### config.mk
export PLATFORM = ihp-sg13g2
export DESIGN_NAME = cnn_load_scheduler
export DESIGN_NICKNAME = d
export VERILOG_FILES = /design/src/rtl/cnn_load_scheduler.sv
export SDC_FILE = /design/constraint.sdc
export NUM_CORES = 1
export LEC_CHECK = 0
export BUFFER_PORTS_ARGS = -buffer_cell sg13g2_buf_2
export CORE_MARGIN = 20
export CORE_UTILIZATION = 52
export CTS_BUF_LIST = sg13g2_buf_8
export DETAILED_ROUTE_END_ITERATION = 7
export MAX_ROUTING_LAYER = Metal4
export PLACE_DENSITY = 0.84
export SLEW_MARGIN = 25
export SYNTH_ARGS = -nofsm -noshare
export SYNTH_HDL_FRONTEND = slang
export SYNTH_SLANG_ARGS = --single-unit
### constraint.sdc
create_clock -name clk -period 2.2 [get_ports clk]
set_clock_uncertainty 0.2 [all_clocks]
set_input_delay 0.22 -clock clk [delete_from_list [all_inputs] [get_ports clk]]
set_output_delay 0.22 -clock clk [all_outputs]
set_load 0.01 [all_outputs]
### src/rtl/cnn_load_scheduler.sv
// Layer-level load sequencer: RAM init, per-pass conv start, weight-RAM update handshake.
// Optional: define SCHED_TIMEOUT_EN to bound every handshake wait by TIMEOUT cycles.
module cnn_load_scheduler #(
  parameter int PARA_KERNEL = 8,
  parameter int WADDR_W     = 6,
  parameter int PASS_W      = 8,
  parameter int TIMEOUT     = 255
) (
  input  logic                           clk,
  input  logic                           rst,
  input  logic                           go,
  input  logic [PASS_W-1:0]              num_pass,
  output logic                           init,
  input  logic                           init_fm_ram_ready,
  input  logic                           init_weight_ram_ready,
  output logic                           update_weight_ram,
  output logic [WADDR_W*PARA_KERNEL-1:0] update_weight_ram_addr,
  input  logic                           weight_data_done,
  output logic                           conv_start,
  input  logic                           conv_done,
  output logic                           busy,
  output logic [PASS_W-1:0]              pass_idx,
  output logic                           layer_done,
  output logic                           err_timeout
);

  typedef enum logic [2:0] {
    S_IDLE, S_INIT, S_WAIT_RAM, S_CONV, S_UPD_REQ, S_UPD_WAIT, S_DONE
  } state_t;

  state_t                           state, state_nx;
  logic [PASS_W-1:0]                npass, pass_q;
  logic                             fm_cap, wt_cap;
  logic                             conv_first;
  logic [WADDR_W*PARA_KERNEL-1:0]   addr_q, addr_nx;
  logic                             rams_ready, last_pass, go_accept;
  logic                             timeout_hit;

  assign go_accept  = (state == S_IDLE) && go;
  assign rams_ready = (fm_cap | init_fm_ram_ready) && (wt_cap | init_weight_ram_ready);
  assign last_pass  = ((pass_q + PASS_W'(1)) == npass);

  // Addresses for the kernel group of the pass about to start.
  always_comb begin
    addr_nx = '0;
    for (int k = 0; k < PARA_KERNEL; k++)
      addr_nx[k*WADDR_W +: WADDR_W] = WADDR_W'((int'(pass_q) + 1) * PARA_KERNEL + k);
  end

  // NOTE: assign every always_comb output a default before the case, otherwise a latch is inferred.
  always_comb begin
    state_nx = state;
    unique case (state)
      S_IDLE:     if (go) state_nx = S_INIT;
      S_INIT:     state_nx = S_WAIT_RAM;
      S_WAIT_RAM: if (rams_ready) state_nx = S_CONV;
      S_CONV:     if (conv_done) state_nx = last_pass ? S_DONE : S_UPD_REQ;
      S_UPD_REQ:  if (weight_data_done) state_nx = S_UPD_WAIT;
      S_UPD_WAIT: if (!weight_data_done) state_nx = S_CONV;
      S_DONE:     state_nx = S_IDLE;
      default:    state_nx = S_IDLE;
    endcase
    // Progress in the same cycle wins over an expiring wait.
    if (timeout_hit && (state_nx == state)) state_nx = S_IDLE;
  end

  // NOTE: sequential state uses non-blocking assignments so every register samples pre-edge values.
  always_ff @(posedge clk) begin
    if (rst) begin
      state      <= S_IDLE;
      npass      <= '0;
      pass_q     <= '0;
      fm_cap     <= 1'b0;
      wt_cap     <= 1'b0;
      conv_first <= 1'b0;
      addr_q     <= '0;
    end else begin
      state      <= state_nx;
      conv_first <= (state_nx == S_CONV) && (state != S_CONV);
      if (go_accept) begin
        npass  <= (num_pass == '0) ? PASS_W'(1) : num_pass;
        pass_q <= '0;
        fm_cap <= 1'b0;
        wt_cap <= 1'b0;
      end
      if (state == S_WAIT_RAM) begin
        fm_cap <= fm_cap | init_fm_ram_ready;
        wt_cap <= wt_cap | init_weight_ram_ready;
      end
      if ((state == S_CONV) && conv_done && !last_pass) begin
        pass_q <= pass_q + PASS_W'(1);
        addr_q <= addr_nx;
      end
    end
  end

`ifdef SCHED_TIMEOUT_EN
  localparam int CNT_W = $clog2(TIMEOUT + 1);

  logic [CNT_W-1:0] wait_cnt;
  logic             waiting;
  logic             err_q;

  assign waiting     = state inside {S_WAIT_RAM, S_CONV, S_UPD_REQ, S_UPD_WAIT};
  assign timeout_hit = waiting && (wait_cnt == CNT_W'(TIMEOUT - 1));

  always_ff @(posedge clk) begin
    if (rst) begin
      wait_cnt <= '0;
      err_q    <= 1'b0;
    end else begin
      if (state_nx != state) wait_cnt <= '0;
      else if (waiting)      wait_cnt <= wait_cnt + CNT_W'(1);
      if (go_accept)                               err_q <= 1'b0;
      else if (timeout_hit && state_nx == S_IDLE)  err_q <= 1'b1;
    end
  end

  assign err_timeout = err_q;
`else
  assign timeout_hit = 1'b0;
  assign err_timeout = 1'b0;
`endif

  assign init                   = (state == S_INIT);
  assign conv_start             = (state == S_CONV) && conv_first;
  assign layer_done             = (state == S_DONE);
  assign update_weight_ram      = (state == S_UPD_REQ);
  assign busy                   = (state != S_IDLE);
  assign pass_idx               = pass_q;
  assign update_weight_ram_addr = addr_q;

endmodule

==> results of run 1 <==
power by group through the flow:
stage	clock network, W	registers (W)	logic [W]
after floorplan	0	0.000679	0.0000825
after global placement	0	0.000682	0.000110
after detailed placement	0	0.000682	0.000112
after CTS	0.000287	0.000677	0.000112
after global routing	0.000309	0.000678	0.000129
final	0.000285	0.000676	0.000115
layout make-up:
| class | instances | area (um^2) | area share (%) |
|---|---|---|---|
| Clock buffer | 5 | 117.9 | 3.063 |
| Inverter | 6 | 32.66 | 0.8483 |
| Timing Repair Buffer | 78 | 680.4 | 17.67 |
| Sequential cell | 26 | 1274 | 33.08 |
| Multi-Input combinational cell | 150 | 1452 | 37.70 |
| Tie cell | 39 | 283.0 | 7.352 |
| Clock inverter | 2 | 10.89 | 0.2828 |
sequential cells by signal, indices dropped and copies added, names as in the netlist:
register,count
wt_cap,1
update_weight_ram_addr,4
npass,8
fm_cap,1
state,3
pass_idx,8
conv_first,1
worst paths after layout:
check	startpoint	end	slack [ps]	depth (start not counted)
min reg2reg	update_weight_ram_addr[46]$_SDFFE_PP0P_	update_weight_ram_addr[46]$_SDFFE_PP0P_	110	2
max	pass_idx[2]$_SDFFE_PP0P_	pass_idx[4]$_SDFFE_PP0P_	220	7
max reg2reg	pass_idx[2]$_SDFFE_PP0P_	pass_idx[4]$_SDFFE_PP0P_	220	7
min	num_pass[1]	npass[1]$_SDFFE_PP0P_	50	3
routing by layer:
metal | global-route usage (%) | wire length [um]
Metal2 | 16.62 | 3424
Metal3 | 10.03 | 2842
Metal4 | 0 | 107
Metal5 | - | 0
worst min-delay path, cell delays in order:
cell,delay (ps)
buf_2,60
nand2_1,30
a21oi_1,50
through the flow:
step                      instances  instance area (um^2)  total power (W)  util, %
after floorplan                 274                  3442        0.0007615        -
after global routing            306                  3850         0.001116    68.94
after CTS                       306                  3850         0.001076    68.94
final                           306                  3850         0.001076    68.94
after global placement          299                  3721        0.0007915    66.63
after detailed placement        299                  3721        0.0007945    66.63
placed cells by master (no fill, tap or decap), types with 3 or more instances in the layout:
cell	instances
buf_1	15
a21o_1	8
o21ai_1	3
a21oi_1	18
and2_1	5
nor2b_1	5
or2_1	6
tiehi	26
xnor2_1	3
dfrbpq_1	26
nand2b_1	5
xor2_1	4
buf_2	63
nor4_1	3
a22oi_1	4
buf_8	5
and3_1	5
tielo	13
inv_1	8
nor2_1	18
nand3_1	6
nand2_1	31
nor3_1	11
cell families after synthesis:
logic type	Yosys count	share of synthesized area [%]
xor+xnor	7	3.202
compound gates	35	11.49
simple gates	104	28.65
mux	4	2.401
flops	26	40.14
buf+inv	59	13.67
other cells	2	0.4574
==> results.sh, run 1 <==
export IMPL_ys_warn_count=1
export IMPL_synth_most_common_cell="buf_1"
export IMPL_holdCritPathClass="in2reg"
export IMPL_relSlewSlack_pct=87.24
export IMPL_worstPathMaxFanout=8
export IMPL_fillCellCount=291
export IMPL_grt_use_total_pct=8.997
export IMPL_p_leak_nw=126.1
export IMPL_dp_slack_ps=240.7
export IMPL_drcViolationCount=0
export IMPL_cp_start_kind="flop"
export IMPL_layout_nets=321
export IMPL_syn_avg_cell_area_um2=13.39
export IMPL_worst_pin_slew_ps=319.9
export IMPL_p_int_w=0.0008833
export IMPL_dominantRegCellSynth="dfrbpq_1"
export IMPL_netlist_top_cells_count="buf_1, nand2_1, dfrbpq_1"
export IMPL_start_util_pct=56.82
export IMPL_final_period_utilization_pct=89.86
export IMPL_antennaDiodeCount=0
export IMPL_grt_pass1_vias=1605
export IMPL_synthCells=237
export IMPL_worstPathArrival_ps=1800
export IMPL_drv_fanout=0
export IMPL_ir_drop_v=0.003066
export IMPL_ant_nets=0
export IMPL_die_area_um2=13950
export IMPL_wl_per_cell_um=20.83
export IMPL_switching_power_w=0.0001926
export IMPL_drt_pass1_iter_count=4
export IMPL_path_delay_family="simple AND/OR/NAND/NOR gates"
export IMPL_cp_cell_sequence="nand3_1 > or2_1 > mux2_1 > a221oi_1 > nor2_2 > nor3_2 > a21o_1"
export IMPL_pwr_share_clk_pct=26.5
export IMPL_synth_top_cell_by_area="dfrbpq_1"
export IMPL_finalHoldViolCount=0
export IMPL_worst_slack_ps=223.1
export IMPL_grt_overflow_total=0
export IMPL_clockBufferDepth=2
export IMPL_synth_top_area_share_pct=40.14
export IMPL_setup_tns_final_ps=0
export IMPL_die_w_um=118.1
export IMPL_routed_via_density=5.183
export IMPL_cts_resized_gates=0
export IMPL_cts_tree="done"
export IMPL_antenna_found_initial=0
export IMPL_path_class="reg2reg"
export IMPL_p_per_area_nw_per_um2=279.5
export IMPL_clock_fmax_mhz=505.8
export IMPL_cap_viol_max_count=0
export IMPL_htree_levels=2
export IMPL_netSwitchingFraction_pct=17.90
export IMPL_hpwl_mm=5.350
export IMPL_ios=77
export IMPL_cp_slowest_cell="a221oi_1"
export IMPL_drive_gt1_share_pct=24.18
export IMPL_post_cts_repair_setup_buffers=0
export IMPL_pwr_share_seq_pct=62.9
export IMPL_pwr_share_comb_pct=10.6
export IMPL_cpPeakStageDelay_ps=300
export IMPL_coreArea_um2=5585
export IMPL_die_h_um=118.1
export IMPL_setup_viol=0
export IMPL_clk_latency_ps=140
export IMPL_cts_root_buf="buf_8"
export IMPL_drt_iter0_drc=130
export IMPL_worstSetupEndpointType="flop"
export IMPL_rsz0062_at_grt="false"
export IMPL_taps=0
export IMPL_cts_buffers=5
export IMPL_synth_area_um2=3173
export IMPL_worst_path_buf_inv=0
export IMPL_synth_area_top_cells="dfrbpq_1, buf_1, nand2_1"
export IMPL_period_needed_ps=1977
export IMPL_synth_distinct_cells=32
export IMPL_portBuffers=63
export IMPL_holdBufCountCts=0
export IMPL_clk_pin_slew_ps=30
export IMPL_ys_seq_area_share_pct=40.14
export IMPL_grt_pass1_wl_mm=10.00
export IMPL_grt_max_degree=9
export IMPL_crit_required_ps=2030
export IMPL_status="completed"
export IMPL_ys_seq_elements=26
export IMPL_hold_ws_ps=53.58
export IMPL_vias=1586
export IMPL_gp_congestion=0.7112
export IMPL_rows=19
export IMPL_slew_violations=0
export IMPL_drt_total_wl_mm=6.375
export IMPL_synthToLayoutAreaGrowth_pct=21.33
export IMPL_clkSinkCount=26
Note: power is estimated with default switching activity, not from simulation.
==> inputs of run 2 (changes only) <==
--- a/config.mk
+++ b/config.mk
@@ -5,9 +5,10 @@
 export SDC_FILE = /design/constraint.sdc
 export NUM_CORES = 1
 export LEC_CHECK = 0
+export ABC_AREA = 1
 export BUFFER_PORTS_ARGS = -buffer_cell sg13g2_buf_2
 export CORE_MARGIN = 20
-export CORE_UTILIZATION = 52
+export CORE_UTILIZATION = 51
 export CTS_BUF_LIST = sg13g2_buf_8
 export DETAILED_ROUTE_END_ITERATION = 7
 export MAX_ROUTING_LAYER = Metal4
==> run 2 against run 1 <==
Against the previous run: die area down 3.7%; via count down 8.7%; wire length down 6.2%; setup slack better by 82 ps; largest cell class is now sequential cells.
==> results.sh, run 2 <==
export IMPL_status="completed"
export IMPL_cp_start_kind="flop"
export IMPL_ys_seq_elements=26
export IMPL_cts_tree="done"
export IMPL_synthToLayoutAreaGrowth_pct=22.53
export IMPL_min_from="rst"
export IMPL_cts_root_buf="buf_8"
export IMPL_grt_pass1_wl_mm=9.216
export IMPL_worstPathMaxFanout=8
export IMPL_r2r_start="pass_idx[0]$_SDFFE_PP0P_"
export IMPL_clock_fmax_mhz=527.7
export IMPL_antenna_found_initial=0
export IMPL_grt_use_total_pct=8.694
export IMPL_clkSinkCount=26
export IMPL_p_per_area_nw_per_um2=296.3
export IMPL_antennaDiodeCount=0
export IMPL_ys_warn_count=1
export IMPL_taps=0
export IMPL_drt_total_wl_mm=5.977
export IMPL_layout_nets=308
export IMPL_grt_pass1_vias=1424
export IMPL_coreArea_um2=5412
export IMPL_drv_fanout=0
export IMPL_ant_nets=0
export IMPL_synthCells=225
export IMPL_clockBufferDepth=2
export IMPL_worstSetupEndpointType="flop"
export IMPL_relSlewSlack_pct=91.36
export IMPL_syn_avg_cell_area_um2=13.06
export IMPL_post_cts_repair_setup_buffers=0
export IMPL_slew_violations=0
export IMPL_ir_drop_v=0.003725
export IMPL_final_cell_mix="buf_2, dfrbpq_1, tiehi"
export IMPL_gp_congestion=0.7594
export IMPL_dp_slack_ps=335.3
export IMPL_cts_resized_gates=0
export IMPL_portBuffers=63
export IMPL_clk_pin_slew_ps=30
export IMPL_die_area_um2=13440
export IMPL_rsz0062_at_grt="false"
export IMPL_routed_via_density=4.942
export IMPL_start_util_pct=54.31
export IMPL_synth_top_area_share_pct=43.33
export IMPL_reg2reg_depth=10
export IMPL_path_class="reg2reg"
export IMPL_synth_distinct_cells=25
export IMPL_crit_required_ps=2020
export IMPL_synth_top_cell_by_area="dfrbpq_1"
export IMPL_drt_pass1_iter_count=4
export IMPL_ios=77
export IMPL_holdBufCountCts=0
export IMPL_htree_levels=2
export IMPL_worst_pin_slew_ps=216.7
export IMPL_synth_area_um2=2939
export IMPL_netlist_top_cells_count="buf_1, dfrbpq_1, a21oi_1, nand2_1"
export IMPL_fillCellCount=296
export IMPL_clk_latency_ps=140
export IMPL_crit_start="pass_idx[0]$_SDFFE_PP0P_"
export IMPL_grt_max_degree=9
export IMPL_setup_viol=0
export IMPL_synth_area_top_cells="dfrbpq_1, buf_1, a21oi_1"
export IMPL_p_leak_nw=129.9
export IMPL_final_common_cell="buf_2"
export IMPL_worstPathArrival_ps=1710
export IMPL_wl_per_cell_um=20.40
export IMPL_drt_iter0_drc=92
export IMPL_worst_slack_ps=304.8
export IMPL_drcViolationCount=0
export IMPL_final_period_utilization_pct=86.14
export IMPL_cap_viol_max_count=0
export IMPL_min_path_cells=2
export IMPL_synth_most_common_cell="buf_1"
export IMPL_vias=1448
export IMPL_ys_seq_area_share_pct=43.33
export IMPL_hpwl_mm=5.035
export IMPL_period_needed_ps=1895
export IMPL_die_w_um=115.9
export IMPL_drive_gt1_share_pct=25.26
export IMPL_holdCritPathClass="in2reg"
export IMPL_grt_overflow_total=0
export IMPL_dominantRegCellSynth="dfrbpq_1"
export IMPL_setup_tns_final_ps=0
export IMPL_die_h_um=115.9
export IMPL_rows=19
export IMPL_fin_cells=293
export IMPL_cts_buffers=5
export IMPL_finalHoldViolCount=0
export IMPL_place_inst=286
run 2: kinds of logic after synthesis:
kind of cell | after synthesis | share of synthesized area (%)
flops | 26 | 43.33
compound gates | 36 | 11.17
simple gates | 83 | 24.69
other cells | 2 | 0.4938
buf+inv | 72 | 17.35
xor+xnor | 6 | 2.963
run 2: metal layers:
layer   track usage [%]  vias up  routed length [um]
Metal4                0        0                  53
Metal1                -      805                   -
Metal5                -        -                   0
Metal2            15.34      636                3119
Metal3            10.22        7                2805
run 2: final timing paths:
kind	endpoint	slack [ps]
worst max-delay path	pass_idx[0]$_SDFFE_PP0P_	300
worst min-delay path	pass_idx[1]$_SDFFE_PP0P_	20
worst max register to register	pass_idx[0]$_SDFFE_PP0P_	300
worst min register to register	update_weight_ram_addr[41]$_SDFFE_PP0P_	110
run 2: power by group:
part           total (W)  switching (W)  internal, W
logic           0.000101      0.0000637    0.0000372
clock network   0.000284       0.000113     0.000171
registers       0.000682      0.0000112     0.000671
run 2: area by class of cell:
cell class / count / area [um^2] / area share [%]
multi-input combinational: 125 / 1141 / 31.69
inverter: 21 / 116.1 / 3.224
clock buffer: 5 / 117.9 / 3.275
tie: 39 / 283.0 / 7.859
sequential: 26 / 1274 / 35.37
clock inverter: 2 / 10.89 / 0.3023
timing repair buffer: 75 / 658.6 / 18.29
run 2: critical path, cell delays in order, from the launching register on:
cell,delay (ps)
dfrbpq_1,270
nand3_1,210
nor2_2,110
nand4_1,190
xnor2_1,150
xnor2_1,140
nand2_2,80
nand2_2,60
buf_1,170
nand3_1,110
a21oi_1,80
run 2: per-stage QoR:
step	instance area (um^2)	util, %	hold slack (ps)	total power (W)
after floorplan	3208	-	79.16	0.0007600
after global placement	3473	64.16	90.90	0.0007846
after detailed placement	3473	64.16	92.48	0.0007873
after CTS	3602	66.54	17.30	0.001072
after global routing	3602	66.54	21.62	0.001109
final	3602	66.54	24.89	0.001067
==> inputs of run 3 (changes only) <==
==> constraint.sdc (replaced) <==
create_clock -name clk -period 1.9 [get_ports clk]
set_clock_uncertainty 0.2 [all_clocks]
set_input_delay 0.19 -clock clk [delete_from_list [all_inputs] [get_ports clk]]
set_output_delay 0.19 -clock clk [all_outputs]
set_load 0.01 [all_outputs]
==> run 3 against run 2 <==
Against the previous run: wire length is 1.5% higher; count of clock-buffer cells in the layout stayed put; worst hold slack worse by 7.5 ps; register-to-register slack worse by 130 ps; global-route usage hardly changed; power is 15% higher; critical endpoint is now pass_idx[2]$_SDFFE_PP0P_; highest routed layer unchanged; combinational power is 16% higher; sequential share of layout area is 0.077 points lower.
==> results.sh, run 3 (same netlist as run 2, synthesis figures left out) <==
export IMPL_status="completed"
export IMPL_rows=19
export IMPL_drive_gt1_share_pct=25.76
export IMPL_final_period_utilization_pct=90.84
export IMPL_die_w_um=115.9
export IMPL_grt_max_degree=9
export IMPL_fin_cells=295
export IMPL_place_inst=287
export IMPL_clk_latency_ps=140
export IMPL_finalHoldViolCount=0
export IMPL_cpPeakStageDelay_ps=230
export IMPL_worst_slack_ps=174.0
export IMPL_p_leak_nw=126.7
export IMPL_hpwl_mm=5.095
export IMPL_crit_required_ps=1710
export IMPL_ant_nets=0
export IMPL_cp_start_kind="flop"
export IMPL_die_h_um=115.9
export IMPL_worst_path_buf_inv=1
export IMPL_clkSinkCount=26
export IMPL_ir_drop_v=0.002116
export IMPL_layout_nets=310
export IMPL_p_total_w=0.001232
export IMPL_die_area_um2=13440
export IMPL_coreArea_um2=5412
export IMPL_grt_pass1_vias=1469
export IMPL_worstSetupEndpointType="flop"
export IMPL_grt_pass1_wl_mm=9.316
export IMPL_drt_total_wl_mm=6.065
export IMPL_cts_root_buf="buf_8"
export IMPL_relSlewSlack_pct=88.99
export IMPL_gp_congestion=0.7599
export IMPL_setup_viol=0
export IMPL_cap_viol_max_count=0
export IMPL_ios=77
export IMPL_drt_pass1_iter_count=4
export IMPL_path_class="reg2reg"
export IMPL_portBuffers=63
export IMPL_synthToLayoutAreaGrowth_pct=23.15
export IMPL_antenna_found_initial=0
export IMPL_grt_use_total_pct=8.663
export IMPL_p_per_area_nw_per_um2=340.3
export IMPL_clock_fmax_mhz=579.4
export IMPL_cts_tree="done"
export IMPL_drcViolationCount=0
export IMPL_cp_cell_sequence="nand3_1 > nor2_2 > nand4_1 > xnor2_1 > xnor2_1 > nand2_2 > buf_1 > nand3b_1 > a21oi_1"
export IMPL_worstPathMaxFanout=8
export IMPL_holdCritPathClass="in2reg"
export IMPL_path_delay_family="simple AND/OR/NAND/NOR gates"
export IMPL_start_util_pct=54.31
export IMPL_antennaDiodeCount=0
export IMPL_setup_tns_final_ps=0
export IMPL_dp_slack_ps=93.46
export IMPL_cp_slowest_cell="dfrbpq_2"
export IMPL_rsz0062_at_grt="false"
export IMPL_period_needed_ps=1726
export IMPL_worst_pin_slew_ps=276.1
export IMPL_final_common_cell="buf_2"
export IMPL_dpl_cell_area_um2=3480
export IMPL_htree_levels=2
export IMPL_drv_fanout=0
export IMPL_cpMostUsedCell="xnor2_1"
export IMPL_routed_via_density=4.956
export IMPL_drt_iter0_drc=99
export IMPL_cts_buffers=5
export IMPL_wl_per_cell_um=20.56
export IMPL_clk_pin_slew_ps=30
export IMPL_fillCellCount=292
export IMPL_taps=0
export IMPL_final_cell_mix="buf_2, tiehi, a21oi_1, nand2_1, dfrbpq_1"
export IMPL_slew_violations=0
export IMPL_worstPathArrival_ps=1540
export IMPL_holdBufCountCts=0
export IMPL_vias=1462
export IMPL_fin_area_um2=3620
export IMPL_clockBufferDepth=2
export IMPL_grt_overflow_total=0
run 3: cell count changes in the layout (fill, tap and decap cells not counted):
cell	delta
buf_1	+2
dfrbpq_1	-2
dfrbpq_2	+2
run 3: report_power, final:
| part | internal [W] | switching (W) |
|---|---|---|
| Clock | 0.000197 | 0.000127 |
| Sequential | 0.000778 | 0.0000134 |
| Combinational | 0.0000432 | 0.0000737 |
run 3: cell type report:
type / count / area [um^2] / area share, %
clock inverter: 2 / 10.89 / 0.3008
clock buffer: 5 / 117.9 / 3.258
sequential: 26 / 1277 / 35.29
inverter: 21 / 116.1 / 3.208
timing repair buffer: 77 / 673.1 / 18.60
tie: 39 / 283.0 / 7.820
multi-input combinational: 125 / 1141 / 31.53
run 3: through the flow:
step	utilization [%]	hold WS, ps
6_report	66.88	17.37
2_1_floorplan	-	79.16
4_1_cts	66.68	10.79
5_1_grt	66.88	10.56
3_3_place_gp	64.30	91.96
3_5_place_dp	64.30	97.53
run 3: routing by layer:
| metal | routed length (um) | global-route usage (%) |
|---|---|---|
| Metal4 | 113 | 0 |
| Metal3 | 2859 | 10.30 |
| Metal5 | 0 | - |
| Metal2 | 3091 | 15.13 |
run 3: timing repair:
| item | CTS | global route |
|---|---|---|
| setup endpoints to repair | 0 | 12 |
| setup buffers | 0 | 1 |
| resized for setup | 0 | 2 |
| hold endpoints to repair | 0 | 0 |
run 3: worst register-to-register path, stage by stage (launching register included):
cell and delay, ps:
dfrbpq_2 230, nand3_1 160, nor2_2 100, nand4_1 170, xnor2_1 160, xnor2_1 130
nand2_2 60, buf_1 150, nand3b_1 140, a21oi_1 110
run 3: final timing paths:
path                                                           endpoint  slack, ps                      from  depth (start not counted)
worst max-delay path                           pass_idx[2]$_SDFFE_PP0P_        170  pass_idx[0]$_SDFFE_PP0P_                          9
worst min-delay path            update_weight_ram_addr[45]$_SDFFE_PP0P_         20                       rst                          2
worst max register to register                 pass_idx[2]$_SDFFE_PP0P_        170  pass_idx[0]$_SDFFE_PP0P_                          9
worst min register to register                    npass[5]$_SDFFE_PP0P_        100     npass[5]$_SDFFE_PP0P_                          2
